The PDK used here is ASAP7 with modified .lib files: the timing, capacitance and power values were changed, while the .lef, .gds and wire RC files are unchanged. All results below are for the modified .lib, and differ from what the original PDK gives.

**src/rtl/mul_seq.sv**
```systemverilog
// Sequential 32x32 -> low-32 unsigned multiplier built around one shared mul16.
// Up to three partial products (LL, LH, HL) are accumulated. The overflow flag is exact.

module mul16 (
  input  logic [15:0] a,
  input  logic [15:0] b,
  output logic [31:0] p
);
  assign p = {16'b0, a} * {16'b0, b};
endmodule

module mul_seq #(
  parameter bit EARLY_OUT = 1'b1
) (
  input  logic        clk,
  input  logic        rst,
  input  logic        req_valid,
  output logic        req_ready,
  input  logic [31:0] x1,
  input  logic [31:0] x2,
  output logic        resp_valid,
  input  logic        resp_ready,
  output logic [31:0] y,
  output logic        ovf,
  output logic        busy
);

  typedef enum logic [2:0] {IDLE, LL, LH, HL, DONE} state_t;

  typedef struct packed {
    logic [31:0] a;
    logic [31:0] b;
  } ops_t;

  state_t      state;
  ops_t        op;
  logic [33:0] acc;
  logic        hiovf;

  logic [15:0] ma, mb;
  logic [31:0] p;
  logic [33:0] acc_nxt;
  logic        hiovf_nxt;
  logic        accept, early;

  assign req_ready = !rst && (state == IDLE || (state == DONE && resp_ready));
  assign accept    = req_valid && req_ready;
  assign busy      = (state != IDLE);
  assign early     = EARLY_OUT && (op.a[31:16] == 16'd0) && (op.b[31:16] == 16'd0);

  always_comb begin
    ma = 16'd0;
    mb = 16'd0;
    case (state)
      LL: begin ma = op.a[15:0];  mb = op.b[15:0];  end
      LH: begin ma = op.a[15:0];  mb = op.b[31:16]; end
      HL: begin ma = op.a[31:16]; mb = op.b[15:0];  end
      default: ;
    endcase
  end

  mul16 u_mul (.a(ma), .b(mb), .p(p));

  // Cross products only contribute their low half to the 32-bit result.
  // Any nonzero upper half, or hi*hi, means the full product overflows.
  always_comb begin
    acc_nxt   = acc;
    hiovf_nxt = hiovf;
    case (state)
      LL: begin
        acc_nxt   = {2'b0, p};
        hiovf_nxt = (|op.a[31:16]) && (|op.b[31:16]);
      end
      LH, HL: begin
        acc_nxt   = acc + {2'b0, p[15:0], 16'b0};
        hiovf_nxt = hiovf | (|p[31:16]);
      end
      default: ;
    endcase
  end

  always_ff @(posedge clk) begin
    if (rst) begin
      state      <= IDLE;
      op         <= '0;
      acc        <= '0;
      hiovf      <= 1'b0;
      resp_valid <= 1'b0;
      y          <= '0;
      ovf        <= 1'b0;
    end else begin
      case (state)
        IDLE: begin
          if (accept) begin
            op    <= '{a: x1, b: x2};
            state <= LL;
          end
        end
        LL, LH, HL: begin
          acc   <= acc_nxt;
          hiovf <= hiovf_nxt;
          if (state == HL || (state == LL && early)) begin
            y          <= acc_nxt[31:0];
            ovf        <= hiovf_nxt | acc_nxt[33] | acc_nxt[32];
            resp_valid <= 1'b1;
            state      <= DONE;
          end else begin
            state <= (state == LL) ? LH : HL;
          end
        end
        DONE: begin
          // A request accepted here issues without an idle bubble.
          if (resp_ready) begin
            resp_valid <= 1'b0;
            if (accept) begin
              op    <= '{a: x1, b: x2};
              state <= LL;
            end else begin
              state <= IDLE;
            end
          end
        end
        default: state <= IDLE;
      endcase
    end
  end

endmodule

```
**config.mk**
```make
export PLATFORM = asap7
export DESIGN_NAME = mul_seq
export DESIGN_NICKNAME = d
export VERILOG_FILES = /design/src/rtl/mul_seq.sv
export SDC_FILE = /design/constraint.sdc
export NUM_CORES = 1
export LEC_CHECK = 0
export BC_NLDM_LIB_FILES = /design/modified/asap7sc7p5t_AO_RVT_FF_nldm_211120.lib /design/modified/asap7sc7p5t_INVBUF_RVT_FF_nldm_220122.lib /design/modified/asap7sc7p5t_OA_RVT_FF_nldm_211120.lib /design/modified/asap7sc7p5t_SIMPLE_RVT_FF_nldm_211120.lib /design/modified/asap7sc7p5t_SEQ_RVT_FF_nldm_220123.lib
export BUFFER_PORTS_ARGS = -buffer_cell BUFx2_ASAP7_75t_R
export CAP_MARGIN = 30
export CELL_PAD_IN_SITES_DETAIL_PLACEMENT = 1
export CELL_PAD_IN_SITES_GLOBAL_PLACEMENT = 1
export CORE_MARGIN = 1
export CORE_UTILIZATION = 30
export CORNER = BC
export CTS_CLUSTER_DIAMETER = 40
export DETAILED_ROUTE_END_ITERATION = 16
export PLACE_DENSITY_LB_ADDON = 0.1
export SYNTH_ARGS = -nofsm -noshare
export SYNTH_HDL_FRONTEND = slang
export SYNTH_SLANG_ARGS = --single-unit
export TNS_END_PERCENT = 10
```
**constraint.sdc**
```tcl
# times in ps, capacitances in fF
create_clock -name clk -period 710 [get_ports clk]
set_input_delay 71 -clock clk [delete_from_list [all_inputs] [get_ports clk]]
set_output_delay 71 -clock clk [all_outputs]
set_load 5 [all_outputs]
```
**asap7_excerpts/config.mk**
```make
# From asap7/config.mk (excerpt)
# A value set with ?= is a default, which the design's own settings replace.
export DONT_USE_CELLS          = *x1p*_ASAP7* *xp*_ASAP7*
export DONT_USE_CELLS          += SDF* ICG*
export IO_PLACER_H             ?= M4
export IO_PLACER_V             ?= M5
export PLACE_DENSITY ?= 0.60
export MIN_ROUTING_LAYER       ?= M2
export MIN_CLK_ROUTING_LAYER   ?= M4
export MAX_ROUTING_LAYER       ?= M7
```
**asap7_excerpts/tech.lef**
```lef
# From asap7/lef/asap7_tech_1x_201209.lef (excerpt)
LAYER M2
  TYPE ROUTING ;
  DIRECTION HORIZONTAL ;
  WIDTH 0.018 ;
  PITCH 0.045 0.036 ;
END M2
LAYER M3
  TYPE ROUTING ;
  DIRECTION VERTICAL ;
  PITCH 0.036 ;
  WIDTH 0.018 ;
END M3
LAYER M4
  TYPE ROUTING ;
  DIRECTION HORIZONTAL ;
  PITCH 0.048 ;
  WIDTH 0.024 ;
END M4
LAYER M5
  TYPE ROUTING ;
  DIRECTION VERTICAL ;
  PITCH 0.048 ;
  WIDTH 0.024 ;
END M5
LAYER M6
  TYPE ROUTING ;
  DIRECTION HORIZONTAL ;
  PITCH 0.064 ;
  WIDTH 0.032 ;
END M6
LAYER M7
  TYPE ROUTING ;
  DIRECTION VERTICAL ;
  PITCH 0.064 ;
  WIDTH 0.032 ;
  TYPE ROUTING ;
  DIRECTION VERTICAL ;
END M7
# From asap7/lef/asap7sc7p5t_28_R_1x_220121a.lef (excerpt)
SITE asap7sc7p5t
  CLASS CORE ;
  SIZE 0.054 BY 0.270 ;
END asap7sc7p5t
```
**asap7_excerpts/setRC.tcl**
```tcl
# From asap7/setRC.tcl (excerpt)
# kohm/um and fF/um, for estimates until the routed wires are extracted.
set_layer_rc -layer M2 -resistance 4.62311E-02 -capacitance 1.84542E-01
set_layer_rc -layer M3 -resistance 3.63251E-02 -capacitance 1.53955E-01
set_layer_rc -layer M4 -resistance 2.03083E-02 -capacitance 1.89434E-01
set_layer_rc -layer M5 -resistance 1.93005E-02 -capacitance 1.71593E-01
set_layer_rc -layer M6 -resistance 1.18619E-02 -capacitance 1.76146E-01
set_layer_rc -layer M7 -resistance 1.25311E-02 -capacitance 1.47030E-01
set_wire_rc -signal -resistance 3.23151E-02 -capacitance 1.73323E-01
set_wire_rc -clock -resistance 5.13971E-02 -capacitance 1.44549E-01
```
**asap7_excerpts/modified/cells.lib**
```liberty
/* modified .lib (not the original values) */
/* Excerpt of the modified library that the flow read. Cells: for some kinds of gate, the type with
   the most instances after synthesis. Some cells of the worst setup path after layout are included.
   Some of that path's arcs have their delay table, with only the index points near the path's slews
   and loads. Where several tables fit an arc's edges, the slowest sets its delay; tables that set
   no delay on this path are left out. The other tables are samples, cut to their first index
   points. Units and nominal conditions, the same in each file, are given once. Everything else is
   left out. */
/* /design/modified/asap7sc7p5t_AO_RVT_FF_nldm_211120.lib (modified) */
library (asap7sc7p5t_AO_RVT_FF_nldm_211120) {
  delay_model : table_lookup;
  capacitive_load_unit (1,ff);
  leakage_power_unit : "1pW";
  time_unit : "1ps";
  voltage_unit : "1V";
  input_threshold_pct_fall : 50;
  input_threshold_pct_rise : 50;
  nom_voltage : 0.77;
  output_threshold_pct_fall : 50;
  output_threshold_pct_rise : 50;
  slew_lower_threshold_pct_fall : 10;
  slew_lower_threshold_pct_rise : 10;
  slew_upper_threshold_pct_fall : 90;
  slew_upper_threshold_pct_rise : 90;
  lu_table_template (delay_template_7x7_x1) {
    variable_1 : input_net_transition;
    variable_2 : total_output_net_capacitance;
  }
  cell (AO21x1_ASAP7_75t_R) {
    area : 0.08748;
    leakage_power () {
      value : 196.016;
    }
    pin (Y) {
      direction : output;
      function : "(A1 * A2) + (B)";
      max_capacitance : 46.08;
      timing () {
        related_pin : "A1";
        timing_sense : positive_unate;
        timing_type : combinational;
        cell_rise (delay_template_7x7_x1) {
          index_1 ("5, 10");
          index_2 ("0.72, 1.44");
          values ( \
            "7.3833, 8.74536", \
            "7.90902, 9.2733" \
          );
        }
      }
    }
    pin (A1) {
      direction : input;
      capacitance : 0.669609;
      rise_capacitance : 0.669609;
      fall_capacitance : 0.660525;
    }
    pin (A2) {
      direction : input;
      capacitance : 0.684907;
      rise_capacitance : 0.684907;
      fall_capacitance : 0.684721;
    }
    pin (B) {
      direction : input;
      capacitance : 0.68522;
      rise_capacitance : 0.676963;
      fall_capacitance : 0.68522;
    }
  }
}
/* /design/modified/asap7sc7p5t_INVBUF_RVT_FF_nldm_220122.lib (modified) */
library (asap7sc7p5t_INVBUF_RVT_FF_nldm_211120) {
  lu_table_template (delay_template_7x7_x1) {
    variable_1 : input_net_transition;
    variable_2 : total_output_net_capacitance;
  }
  cell (BUFx2_ASAP7_75t_R) {
    area : 0.0729;
    leakage_power () {
      value : 144.384;
    }
    pin (Y) {
      direction : output;
      function : "A";
      max_capacitance : 92.16;
    }
    pin (A) {
      direction : input;
      capacitance : 0.652057;
      rise_capacitance : 0.652057;
      fall_capacitance : 0.651678;
    }
  }
  cell (BUFx3_ASAP7_75t_R) {
    area : 0.08748;
    pin (Y) {
      direction : output;
      function : "A";
      max_capacitance : 92.16;
      timing () {
        related_pin : "A";
        timing_sense : positive_unate;
        timing_type : combinational;
        cell_fall (delay_template_7x7_x1) {
          index_1 ("5, 10, 20, 40");
          index_2 ("5.76, 11.52, 23.04, 46.08");
          values ( \
            "9.4062, 12.1409, 17.3143, 27.5155", \
            "10.3229, 13.0587, 18.2399, 28.4457", \
            "12.0817, 14.8248, 20.0019, 30.1969", \
            "14.8363, 17.6333, 22.835, 33.0354" \
          );
        }
      }
    }
    pin (A) {
      direction : input;
      capacitance : 0.78367;
      rise_capacitance : 0.783504;
      fall_capacitance : 0.78367;
    }
  }
  cell (INVx1_ASAP7_75t_R) {
    area : 0.04374;
    leakage_power () {
      value : 48.272;
    }
    pin (Y) {
      direction : output;
      function : "!A";
      max_capacitance : 46.08;
      timing () {
        related_pin : "A";
        timing_sense : negative_unate;
        timing_type : combinational;
        cell_rise (delay_template_7x7_x1) {
          index_1 ("10, 20, 40");
          index_2 ("1.44, 2.88");
          values ( \
            "4.82483, 6.92351", \
            "6.35503, 8.84087", \
            "8.46241, 11.7924" \
          );
        }
      }
    }
    pin (A) {
      direction : input;
      capacitance : 0.622182;
      rise_capacitance : 0.622147;
      fall_capacitance : 0.622182;
    }
  }
}
/* /design/modified/asap7sc7p5t_OA_RVT_FF_nldm_211120.lib (modified) */
library (asap7sc7p5t_OA_RVT_FF_nldm_211120) {
  lu_table_template (delay_template_7x7_x1) {
    variable_1 : input_net_transition;
    variable_2 : total_output_net_capacitance;
  }
  cell (OA211x2_ASAP7_75t_R) {
    area : 0.11664;
    pin (Y) {
      direction : output;
      function : "(A1 * B * C) + (A2 * B * C)";
      max_capacitance : 92.16;
      timing () {
        related_pin : "C";
        timing_sense : positive_unate;
        timing_type : combinational;
        when : "(A1 * A2 * B)";
        cell_fall (delay_template_7x7_x1) {
          index_1 ("5, 10, 20");
          index_2 ("1.44, 2.88, 5.76, 11.52");
          values ( \
            "26.058, 28.8462, 33.276, 40.7", \
            "27.5238, 30.3248, 34.7669, 42.1775", \
            "30.6732, 33.4789, 37.9066, 45.3519" \
          );
        }
      }
    }
    pin (A1) {
      direction : input;
      capacitance : 0.487049;
      rise_capacitance : 0.482975;
      fall_capacitance : 0.487049;
    }
    pin (A2) {
      direction : input;
      capacitance : 0.513377;
      rise_capacitance : 0.51306;
      fall_capacitance : 0.513377;
    }
    pin (B) {
      direction : input;
      capacitance : 0.393315;
      rise_capacitance : 0.393315;
      fall_capacitance : 0.387262;
    }
    pin (C) {
      direction : input;
      capacitance : 0.402535;
      rise_capacitance : 0.402535;
      fall_capacitance : 0.395228;
    }
  }
  cell (OA21x2_ASAP7_75t_R) {
    area : 0.10206;
    leakage_power () {
      value : 273.488;
    }
    pin (Y) {
      direction : output;
      function : "(A1 * B) + (A2 * B)";
      max_capacitance : 92.16;
    }
    pin (A1) {
      direction : input;
      capacitance : 0.556521;
      rise_capacitance : 0.549108;
      fall_capacitance : 0.556521;
    }
    pin (A2) {
      direction : input;
      capacitance : 0.583641;
      rise_capacitance : 0.583641;
      fall_capacitance : 0.583579;
    }
    pin (B) {
      direction : input;
      capacitance : 0.572689;
      rise_capacitance : 0.572689;
      fall_capacitance : 0.566327;
    }
  }
}
/* /design/modified/asap7sc7p5t_SIMPLE_RVT_FF_nldm_211120.lib (modified) */
library (asap7sc7p5t_SIMPLE_RVT_FF_nldm_250407) {
  lu_table_template (delay_template_7x7) {
    variable_1 : input_net_transition;
    variable_2 : total_output_net_capacitance;
  }
  power_lut_template (power_template_7x7) {
    variable_1 : input_transition_time;
    variable_2 : total_output_net_capacitance;
  }
  cell (AND2x2_ASAP7_75t_R) {
    area : 0.08748;
    cell_leakage_power : 224.818;
    leakage_power () {
      value : 224.818;
    }
    pin (Y) {
      direction : output;
      function : "(A * B)";
      max_capacitance : 92.16;
    }
    pin (A) {
      direction : input;
      capacitance : 0.605114;
      rise_capacitance : 0.605114;
      fall_capacitance : 0.593033;
    }
    pin (B) {
      direction : input;
      capacitance : 0.617402;
      rise_capacitance : 0.616469;
      fall_capacitance : 0.617402;
    }
  }
  cell (AND3x1_ASAP7_75t_R) {
    area : 0.08748;
    pin (Y) {
      direction : output;
      function : "(A * B * C)";
      max_capacitance : 46.08;
      timing () {
        related_pin : "C";
        timing_sense : positive_unate;
        timing_type : combinational;
        cell_fall (delay_template_7x7) {
          index_1 ("5, 10");
          index_2 ("0.72, 1.44");
          values ( \
            "9.1372, 10.7001", \
            "10.4822, 12.043" \
          );
        }
      }
    }
    pin (A) {
      direction : input;
      capacitance : 0.699055;
      rise_capacitance : 0.698092;
      fall_capacitance : 0.699055;
    }
    pin (B) {
      direction : input;
      capacitance : 0.655318;
      rise_capacitance : 0.655318;
      fall_capacitance : 0.643365;
    }
    pin (C) {
      direction : input;
      capacitance : 0.690596;
      rise_capacitance : 0.690596;
      fall_capacitance : 0.677821;
    }
  }
  cell (FAx1_ASAP7_75t_R) {
    area : 0.20412;
    cell_leakage_power : 225.417;
    leakage_power () {
      value : 225.417;
    }
    pin (CON) {
      direction : output;
      function : "(!A * !B) + (!A * !CI) + (!B * !CI)";
      max_capacitance : 46.08;
      internal_power () {
        related_pin : "CI";
        rise_power (power_template_7x7) {
          index_1 ("5, 10, 20");
          index_2 ("0.72, 1.44");
          values ( \
            "0.507416, 0.510911", \
            "0.499949, 0.505429", \
            "0.4882, 0.496192" \
          );
        }
      }
    }
    pin (SN) {
      direction : output;
      function : "(A * B * !CI) + (A * !B * CI) + (!A * B * CI) + (!A * !B * !CI)";
      max_capacitance : 46.08;
    }
    pin (A) {
      direction : input;
      capacitance : 1.90025;
      rise_capacitance : 1.90025;
      fall_capacitance : 1.8985;
    }
    pin (B) {
      direction : input;
      capacitance : 2.08504;
      rise_capacitance : 2.082;
      fall_capacitance : 2.08504;
    }
    pin (CI) {
      direction : input;
      capacitance : 1.5357;
      rise_capacitance : 1.53361;
      fall_capacitance : 1.5357;
    }
  }
  cell (MAJx2_ASAP7_75t_R) {
    area : 0.13122;
    pin (Y) {
      direction : output;
      function : "(A * B) + (A * C) + (B * C)";
      max_capacitance : 92.16;
      timing () {
        related_pin : "B";
        timing_sense : positive_unate;
        timing_type : combinational;
        when : "(A * !C)";
        cell_fall (delay_template_7x7) {
          index_1 ("20, 40, 80");
          index_2 ("1.44, 2.88, 5.76");
          values ( \
            "20.6658, 22.7642, 26.248", \
            "25.0601, 27.2332, 30.7665", \
            "31.2937, 33.5415, 37.1547" \
          );
        }
      }
    }
    pin (A) {
      direction : input;
      capacitance : 0.613883;
      rise_capacitance : 0.613883;
      fall_capacitance : 0.613598;
    }
    pin (B) {
      direction : input;
      capacitance : 1.16315;
      rise_capacitance : 1.15287;
      fall_capacitance : 1.16315;
    }
    pin (C) {
      direction : input;
      capacitance : 1.00167;
      rise_capacitance : 0.999294;
      fall_capacitance : 1.00167;
    }
  }
  cell (NAND2x1_ASAP7_75t_R) {
    area : 0.08748;
    cell_leakage_power : 141.664;
    leakage_power () {
      value : 141.664;
    }
    pin (Y) {
      direction : output;
      function : "(!A) + (!B)";
      max_capacitance : 46.08;
      timing () {
        related_pin : "A";
        timing_sense : negative_unate;
        timing_type : combinational;
        cell_fall (delay_template_7x7) {
          index_1 ("40, 80");
          index_2 ("1.44, 2.88");
          values ( \
            "7.63217, 10.3731", \
            "8.88842, 12.5194" \
          );
        }
      }
    }
    pin (A) {
      direction : input;
      capacitance : 0.927923;
      rise_capacitance : 0.927923;
      fall_capacitance : 0.898967;
    }
    pin (B) {
      direction : input;
      capacitance : 0.929273;
      rise_capacitance : 0.927888;
      fall_capacitance : 0.929273;
    }
  }
  cell (NOR2x1_ASAP7_75t_R) {
    area : 0.08748;
    cell_leakage_power : 57.3411;
    leakage_power () {
      value : 57.3411;
    }
    pin (Y) {
      direction : output;
      function : "(!A * !B)";
      max_capacitance : 46.08;
      timing () {
        related_pin : "A";
        timing_sense : negative_unate;
        timing_type : combinational;
        cell_rise (delay_template_7x7) {
          index_1 ("5, 10");
          index_2 ("0.72, 1.44");
          values ( \
            "4.46188, 5.70414", \
            "5.26333, 6.54524" \
          );
        }
      }
      internal_power () {
        related_pin : "B";
        rise_power (power_template_7x7) {
          index_1 ("5, 10, 20");
          index_2 ("0.72, 1.44");
          values ( \
            "0.442911, 0.453146", \
            "0.43153, 0.440019", \
            "0.429519, 0.433826" \
          );
        }
      }
    }
    pin (A) {
      direction : input;
      capacitance : 1.23107;
      rise_capacitance : 1.18961;
      fall_capacitance : 1.23107;
    }
    pin (B) {
      direction : input;
      capacitance : 1.24773;
      rise_capacitance : 1.24773;
      fall_capacitance : 1.24552;
    }
  }
  cell (OR2x2_ASAP7_75t_R) {
    area : 0.08748;
    cell_leakage_power : 239.23;
    leakage_power () {
      value : 239.23;
    }
    pin (Y) {
      direction : output;
      function : "(A) + (B)";
      max_capacitance : 92.16;
      timing () {
        related_pin : "B";
        timing_sense : positive_unate;
        timing_type : combinational;
        cell_fall (delay_template_7x7) {
          index_1 ("40, 80, 160");
          index_2 ("1.44, 2.88");
          values ( \
            "19.524, 21.4696", \
            "24.4252, 26.4687", \
            "31.2229, 33.471" \
          );
        }
      }
    }
    pin (A) {
      direction : input;
      capacitance : 0.522448;
      rise_capacitance : 0.510975;
      fall_capacitance : 0.522448;
    }
    pin (B) {
      direction : input;
      capacitance : 0.520558;
      rise_capacitance : 0.520558;
      fall_capacitance : 0.520039;
    }
  }
  cell (XNOR2x2_ASAP7_75t_R) {
    area : 0.16038;
    cell_leakage_power : 324.167;
    leakage_power () {
      value : 324.167;
    }
    pin (Y) {
      direction : output;
      function : "(A * B) + (!A * !B)";
      max_capacitance : 92.16;
      timing () {
        related_pin : "A";
        timing_sense : positive_unate;
        timing_type : combinational;
        when : "B";
        cell_fall (delay_template_7x7) {
          index_1 ("10, 20, 40");
          index_2 ("2.88, 5.76, 11.52, 23.04");
          values ( \
            "12.1566, 14.4126, 18.3308, 25.6048", \
            "13.3505, 15.6066, 19.53, 26.8086", \
            "15.4118, 17.6946, 21.6431, 28.9379" \
          );
        }
      }
    }
    pin (A) {
      direction : input;
      capacitance : 1.40691;
      rise_capacitance : 1.39858;
      fall_capacitance : 1.40691;
    }
    pin (B) {
      direction : input;
      capacitance : 1.31864;
      rise_capacitance : 1.31864;
      fall_capacitance : 1.19368;
    }
  }
}
/* /design/modified/asap7sc7p5t_SEQ_RVT_FF_nldm_220123.lib (modified) */
library (asap7sc7p5t_SEQ_RVT_FF_nldm_220123) {
  lu_table_template (delay_template_7x7) {
    variable_1 : input_net_transition;
    variable_2 : total_output_net_capacitance;
  }
  power_lut_template (passive_power_template_7x1) {
    variable_1 : input_transition_time;
  }
  cell (DFFHQNx1_ASAP7_75t_R) {
    area : 0.2916;
    leakage_power () {
      value : 262.215;
    }
    pin (QN) {
      direction : output;
      function : "IQN";
      max_capacitance : 46.08;
      timing () {
        related_pin : "CLK";
        timing_sense : non_unate;
        timing_type : rising_edge;
        cell_rise (delay_template_7x7) {
          index_1 ("5, 10");
          index_2 ("2.88, 5.76, 11.52");
          values ( \
            "34.0263, 41.3196, 54.0862", \
            "35.2578, 42.5674, 55.3446" \
          );
        }
      }
    }
    pin (CLK) {
      direction : input;
      capacitance : 0.50113;
      rise_capacitance : 0.496751;
      fall_capacitance : 0.50113;
      internal_power () {
        when : "(!D * !QN)";
        fall_power (passive_power_template_7x1) {
          index_1 ("5, 10, 20");
          values ( \
            "0.620447, 0.615439, 0.610982" \
          );
        }
      }
    }
    pin (D) {
      direction : input;
      capacitance : 0.596496;
      rise_capacitance : 0.596496;
      fall_capacitance : 0.594486;
    }
    ff (IQN,IQNN) {
      clocked_on : "CLK";
      next_state : "!D";
    }
  }
}
```
The following results are with the modified .lib, not the original.
After elaboration in Yosys (flattened, before gate mapping) --
Index checks and enable logic that the tools add are counted.
Word-level totals: bits in registers 136, input bits 68, output and inout bits 36, logic and storage cells 62
Cells by class: add/sub/neg operators 1, $mul 1, eq/ne operators 7, multiplexer cells 16, bitwise logic cells 3, reductions and logical operators 26
Operator list (number):
- 2-to-1 mux 64 bit | 2
- one-hot mux 64 bit (2 select lines) | 1
- one-hot mux 34 bit (2 select lines) | 1
- one-hot mux 16 bit (2 select lines) | 2
- OR reduction 16 bit | 3
- adder 34 x 32 -> 34 bit | 1
- zero test 16 bit | 2
- multiplier 16 x 16 -> 32 bit | 1
- 2-to-1 mux 3 bit | 3
- one-hot mux 3 bit (3 select lines) | 1
- equality test 3 x 2 -> 1 bit (second input constant) | 2
- logical AND 1 bit | 6
- != test 2 bit (second input constant) | 3
- AND reduction 2 bit | 3
- OR reduction 2 bit | 3
- 2-to-1 mux 1 bit | 4
- one-hot mux 1 bit (2 select lines) | 2
- nonzero test 2 bit | 2
- equality test 3 x 1 -> 1 bit (second input constant) | 1
- equality test 3 bit (second input constant) | 1
- zero test 3 bit | 1
- OR 1 bit | 3
- AND reduction 3 bit | 1
- nonzero test 3 bit | 1
- 3 further kinds | 4

Logic depth before layout (Yosys ltp) --
depth after elaboration 9, depth in mapped cells 37, depth with buffers taken out 33

By module --
A second synthesis with hierarchy kept.
Second synthesis, totals: cell total of the unflattened synthesis 1905, area total of the unflattened synthesis 225.042 µm²
By module, submodules not included:
- mul16 | instances 1, cells each 1171, area each 123.726 µm², sequential area each 0.000 µm²
- mul_seq | instances 1, cells each 734, area each 101.316 µm², sequential area each 39.658 µm²

Least setup slack after synthesis --
Ideal clock, no wire load.
kind register to register, start point register state[2], end point register ovf, setup time 5.3 ps, arrival time 591.2 ps, required time 704.7 ps, setup slack 113.5 ps, cell stages (with the launch flop) 33, path buffers 4, period minus slack after synthesis 596.5 ps, cell sequence DFFHQNx1 BUFx2 INVx1 OR3x1 BUFx2 OA22x2 BUFx2 BUFx2 NOR2x1 FAx1 INVx1 FAx1 OR3x1 INVx1 FAx1 XOR2x2 FAx1 AND2x2 OAI21x1 XNOR2x2 MAJx2 MAJx2 MAJx2 MAJx2 AO21x1 MAJx2 MAJx2 FAx1 NAND2x1 OR3x1 AND3x1 OR3x1 OA21x2
On the way: cells in the longest elaborated chain, start to end 9, elaborated cells on any way between the ends 20, classes of those cells add/sub: 1; mul: 1; eq/ne: 3; mux: 4; bitwise: 3; reduce/logical: 8
Ends and longest elaborated chain:
- from (decl) | RTL line 35 | state_t state;
- from (signal assigned) | RTL line 108 | state <= (state == LL) ? LH : HL;
- branches (longest 9 deep; another with adder 34 x 32 -> 34 bit)
- to (signal assigned) | RTL line 104 | ovf <= hiovf_nxt | acc_nxt[33] | acc_nxt[32];
- to (decl) | RTL line 24 | output logic ovf,
Several ways; the timed one is not identified. A chain may end at the register's enable or synchronous reset.

Final worst setup path --
Ends and elaborated chain as after synthesis.

Cells and area after synthesis, for the excerpt's cell types --
Cells by type:
- INVx1 | number 353, area of all instances 15.440 µm²
- NOR2x1 | number 210, area of all instances 18.371 µm²
- FAx1 | number 193, area of all instances 39.395 µm²
- DFFHQNx1 | number 136, area of all instances 39.658 µm²
- BUFx2 | number 114, area of all instances 8.311 µm²
- OA21x2 | number 112, area of all instances 11.431 µm²
- OR2x2 | number 110, area of all instances 9.623 µm²
- XNOR2x2 | number 79, area of all instances 12.670 µm²
- AND2x2 | number 70, area of all instances 6.124 µm²
- NAND2x1 | number 48, area of all instances 4.199 µm²
- MAJx2 | number 39, area of all instances 5.118 µm²
- AO21x1 | number 39, area of all instances 3.412 µm²
- OA211x2 | number 28, area of all instances 3.266 µm²
- AND3x1 | number 26, area of all instances 2.274 µm²
- BUFx3 | number 2, area of all instances 0.175 µm²
- types not in the excerpt (29) | number 337, area of all instances 45.183 µm²
- all cells | number 1896, area of all instances 224.649 µm²

Slew, load and delay along the final worst setup path --
Extracted parasitics: loads include the wires, and delays are computed at the effective capacitance, not at the whole load.
Start of the path: kind register to register, launch clock arrival 35.0 ps
Arc by arc:
- DFFHQNx1 | timing arc CLK to QN, transitions rise to rise, input wire delay 0.0 ps, input transition 6.2 ps, output load 7.52 fF, cell delay 45.2 ps, arrival at the output 80.2 ps
- INVx1 | timing arc A to Y, transitions rise to fall, input wire delay 0.6 ps, input transition 42.9 ps, output load 6.86 fF, cell delay 16.5 ps, arrival at the output 97.3 ps
- BUFx3 | timing arc A to Y, transitions fall to fall, input wire delay 0.9 ps, input transition 23.7 ps, output load 18.98 fF, cell delay 15.1 ps, arrival at the output 113.3 ps
- OR3x1 | timing arc A to Y, transitions fall to fall, input wire delay 5.8 ps, input transition 28.4 ps, output load 9.17 fF, cell delay 34.6 ps, arrival at the output 153.7 ps
- OA22x2 | timing arc B1 to Y, transitions fall to fall, input wire delay 1.8 ps, input transition 41.6 ps, output load 1.90 fF, cell delay 26.2 ps, arrival at the output 181.8 ps
- BUFx3 | timing arc A to Y, transitions fall to fall, input wire delay 0.2 ps, input transition 10.2 ps, output load 21.11 fF, cell delay 13.5 ps, arrival at the output 195.5 ps
- OR2x2 | timing arc A to Y, transitions fall to fall, input wire delay 4.5 ps, input transition 28.2 ps, output load 1.93 fF, cell delay 17.1 ps, arrival at the output 217.1 ps
- FAx1 | timing arc A to SN, transitions fall to fall, input wire delay 0.1 ps, input transition 7.5 ps, output load 2.26 fF, cell delay 38.6 ps, arrival at the output 255.8 ps
- FAx1 | timing arc B to SN, transitions fall to fall, input wire delay 0.2 ps, input transition 40.1 ps, output load 0.84 fF, cell delay 31.1 ps, arrival at the output 287.0 ps
- INVx1 | timing arc A to Y, transitions fall to rise, input wire delay 0.0 ps, input transition 19.2 ps, output load 1.95 fF, cell delay 7.1 ps, arrival at the output 294.1 ps
- FAx1 | timing arc A to SN, transitions rise to fall, input wire delay 0.1 ps, input transition 9.2 ps, output load 1.02 fF, cell delay 26.3 ps, arrival at the output 320.5 ps
- INVx1 | timing arc A to Y, transitions fall to rise, input wire delay 0.1 ps, input transition 20.4 ps, output load 1.93 fF, cell delay 7.2 ps, arrival at the output 327.9 ps
- [5 not listed]
- OR2x2 | timing arc B to Y, transitions fall to fall, input wire delay 0.3 ps, input transition 120.7 ps, output load 1.06 fF, cell delay 27.3 ps, arrival at the output 504.9 ps
- MAJx2 | timing arc C to Y, transitions fall to fall, input wire delay 0.0 ps, input transition 8.0 ps, output load 0.55 fF, cell delay 15.5 ps, arrival at the output 520.4 ps
- OA211x2 | timing arc C to Y, transitions fall to fall, input wire delay 0.0 ps, input transition 6.9 ps, output load 3.54 fF, cell delay 30.3 ps, arrival at the output 550.8 ps
- XNOR2x2 | timing arc A to Y, transitions fall to fall, input wire delay 0.2 ps, input transition 16.1 ps, output load 11.35 fF, cell delay 17.5 ps, arrival at the output 568.5 ps
- MAJx2 | timing arc B to Y, transitions fall to fall, input wire delay 2.6 ps, input transition 20.6 ps, output load 1.13 fF, cell delay 20.3 ps, arrival at the output 591.4 ps
- MAJx2 | timing arc C to Y, transitions fall to fall, input wire delay 0.1 ps, input transition 6.8 ps, output load 2.64 fF, cell delay 18.2 ps, arrival at the output 609.7 ps
- FAx1 | timing arc B to CON, transitions fall to rise, input wire delay 0.4 ps, input transition 10.4 ps, output load 3.14 fF, cell delay 24.2 ps, arrival at the output 634.2 ps
- NAND2x1 | timing arc A to Y, transitions rise to fall, input wire delay 0.1 ps, input transition 42.8 ps, output load 2.61 fF, cell delay 9.9 ps, arrival at the output 644.3 ps
- OR3x1 | timing arc C to Y, transitions fall to fall, input wire delay 0.2 ps, input transition 14.4 ps, output load 0.80 fF, cell delay 16.7 ps, arrival at the output 661.1 ps
- AND3x1 | timing arc C to Y, transitions fall to fall, input wire delay 0.1 ps, input transition 7.0 ps, output load 0.95 fF, cell delay 10.1 ps, arrival at the output 671.3 ps
- OR3x1 | timing arc B to Y, transitions fall to fall, input wire delay 0.2 ps, input transition 7.7 ps, output load 0.62 fF, cell delay 15.0 ps, arrival at the output 686.4 ps
- OA21x2 | timing arc A2 to Y, transitions fall to fall, input wire delay 0.0 ps, input transition 7.4 ps, output load 0.64 fF, cell delay 15.5 ps, arrival at the output 702.0 ps
At the end point: arrival time 702.0 ps, required time 739.8 ps, setup slack 37.8 ps

The following results are with the modified .lib, not the original.
==> results.md <==
* Outcome: finished, final reports clean
* DIE AREA at 862 µm²
* Synth top area cells: DFFHQNx1 18%, FAx1 18%, NOR2x1 8.2%, INVx1 6.9%, XNOR2x2 5.6%
* DR DRC count at 0
* Cell row count at 101
* Setup TNS at 0 ps
* Layout Nets at around 2200
* Total core area at 745 µm²
* Final worst path period share at between 90% and 100%
* Worst Slack Setup Final at 37.8 ps
* Clock-pin slew of the registers on the worst-case setup and hold paths at 7 ps
* Htree depth at 4
* Least-Margin Pin Slew at just under 200 ps
* Crit path top cell by count: FAx1
* Total CTS buffers at 17
* Initial Util at 30.1%
* Mapped Nets at 2157
* Final wirelength at roughly 6000 µm
* RSZ-0062 raised after global routing: false
* Detailed Place HPWL at 4940 µm
* Synthesis Warnings at 1
* P&R area growth vs syn at 8.42%
* Starting DRT DRC Count at between 300 and 400
* Crit path time final at 672 ps
* GRT Overall Usage at 8.59%
* Clock sink count at 136
* Worst path max stage delay at 88 ps
* Antenna Cells at 0
* CP arrival at between 700 and 800 ps
* Yosys cell types at 44
* Chip Height at 29.4 µm
* Port bufs at 103
* Hold WS at 29.2 ps
* Commonest non-fill, non-tap cells in the layout: 353 x INVx1, 210 x NOR2x1, 193 x FAx1, 136 x DFFHQNx1, 112 x OA21x2
* Grt total ovfl at 0
* Yosys reg bits at 136
* Routed len/inst at ~2.8 µm
* Share of layout cells above drive strength 1 at 36.4%
* Hold buffers post-CTS at 0
* Maxcap violations at 0
* DR pass1 iterations at 4
* Post-synthesis sequential area ratio at between 15 and 20%
* Antenna-violating nets left at 0
* Peak VDD IR at roughly 2.7 mV
* Peak fanout along the critical path at 22
* Via count of the first global-routing pass at 15000
* Largest net degree at the start of global routing at 92
* Fin Clk Skew at 9.24 ps
* CTS Buffer Depth at 2
* Relative slew slack at 38.3%
* # setup viols final at 0
* Final GP Congestion at 0.558
* DR vias at 15600
* PostCTS Resize Cnt at 0
* Worst setup SP type: flip-flop
* Post-DR vias/cell at 7.08
* Pleak at 0.320 µW
* Hold Vio Cnt, Final at 0
* Leading area contributor after synthesis: DFFHQNx1
* First-pass GRT wire length at 9140 µm
* Worst setup EP type: flip-flop
* Critical path type: reg -> reg
* HP Class: reg -> reg
* Slew Limit Fails at 0
* Worst-skew pair later-pin latency at 41 ps
* Synth top area share at around 18%
* Commonest non-fill, non-tap cell in the layout: INVx1
* CTS tree: built
* Setup bufs post-CTS at 0
* Highest clock rate at approximately 1500 MHz
* Mean Syn Cell Area at 0.118 µm²
* Root buf cell: BUFx8
* Placed insts at 2164
* Flop2flop setup slack at 38 ps
* Mapped Cells at 1896
* Required @ worst endpoint at 740 ps
* Tot Pwr at about 1000 µW
* IO Count at 104
* Die width at between 20 and 30 µm
* Mapped Area at 225 µm²
* Final Non-Filler Cells at 2196
* Crit-path slowest cell: FAx1
* Power Density at 4170 mW/mm²
* Post-place setup slack at roughly 44 ps
metrics by stage:
| stage | utilization [%] | instance area (µm²) |
|---|---|---|
| after detailed placement | 31.4 | 234 |
| after floorplan | - | 225 |
| final | 32.7 | 244 |
| after CTS | 32.7 | 244 |
| after global routing | 32.7 | 244 |
| after global placement | 31.3 | 233 |
critical path: cells and delay by family (launching register included):
kind | cells | cell delay (ps)
adders and majority gates | 10 | 309
and+or+nand+nor | 7 | 131
AOI/OAI and AO/OA | 3 | 72
buffers and inverters | 7 | 73
DFF | 1 | 45
xor gates and xnor gates | 1 | 18
cells in the mapped netlist (all sizes together):
cell type / instances
AND2: 70
AND3: 26
AND4: 11
AND5: 2
AO21: 39
AO211: 4
AO22: 5
AO221: 1
AO222: 1
AO31: 2
AO32: 10
AOI21: 13
AOI211: 20
AOI22: 3
AOI221: 3
BUF: 120
DFFHQN: 136
FA: 193
INV: 353
MAJ: 39
NAND2: 48
NAND3: 1
NOR2: 210
NOR3: 9
OA21: 112
OA211: 28
OA22: 31
OA221: 1
OA222: 1
OA31: 5
OAI21: 81
OAI22: 8
OR2: 112
OR3: 40
OR4: 16
OR5: 5
XNOR2: 83
XOR2: 54
logic make-up (layout without fill, tap and decap cells):
group,count (synthesis),after routing,synth area share [%]
DFF,136,136,17.7
adders and majority gates,232,232,19.8
xor gates and xnor gates,137,137,9.81
AOI/OAI and AO/OA,368,368,19.7
and+or+nand+nor,550,550,22.0
buffers and inverters,473,520,10.9
report_power, final:
part	switching [µW]	total, µW	internal (µW)
Clock	187	399	212
Combinational	183	311	128
Sequential	24.2	305	281
Total	394	1010	621
final cells by class:
| class | instances | area [µm²] |
|---|---|---|
| inverter | 353 | 15.4 |
| sequential | 136 | 39.7 |
| multi-input combinational | 1287 | 160 |
| timing repair buffer | 135 | 11.1 |
| tap | 253 | 7.38 |
| clock inverter | 14 | 3.78 |
| fill | 4273 | 502 |
| clock buffer | 18 | 5.74 |
flip-flops by register name, summed over array words and instances (netlist names):
signal and flops:
y 32, ovf 1, acc 34, resp_valid 1, state 3, op 64
hiovf 1
layer usage:
layer  wire length, µm  share of wire [%]  GRT usage [%]
M2                2690                 44           21.3
M3                3030                 50           17.8
M4                 303                5.0           1.77
M5                  49               0.81          0.650
M6                   0                  0              0
M7                   0                  0              0
path summary, 6_finish.rpt:
check               end     start  cells past startpoint
setup / recovery    ovf  state[2]                     28
hold / removal    y[11]     y[11]                      1
setup reg to reg    ovf  state[2]                     28
hold reg to reg   y[11]     y[11]                      1
Power figures use the tool's default switching activity.
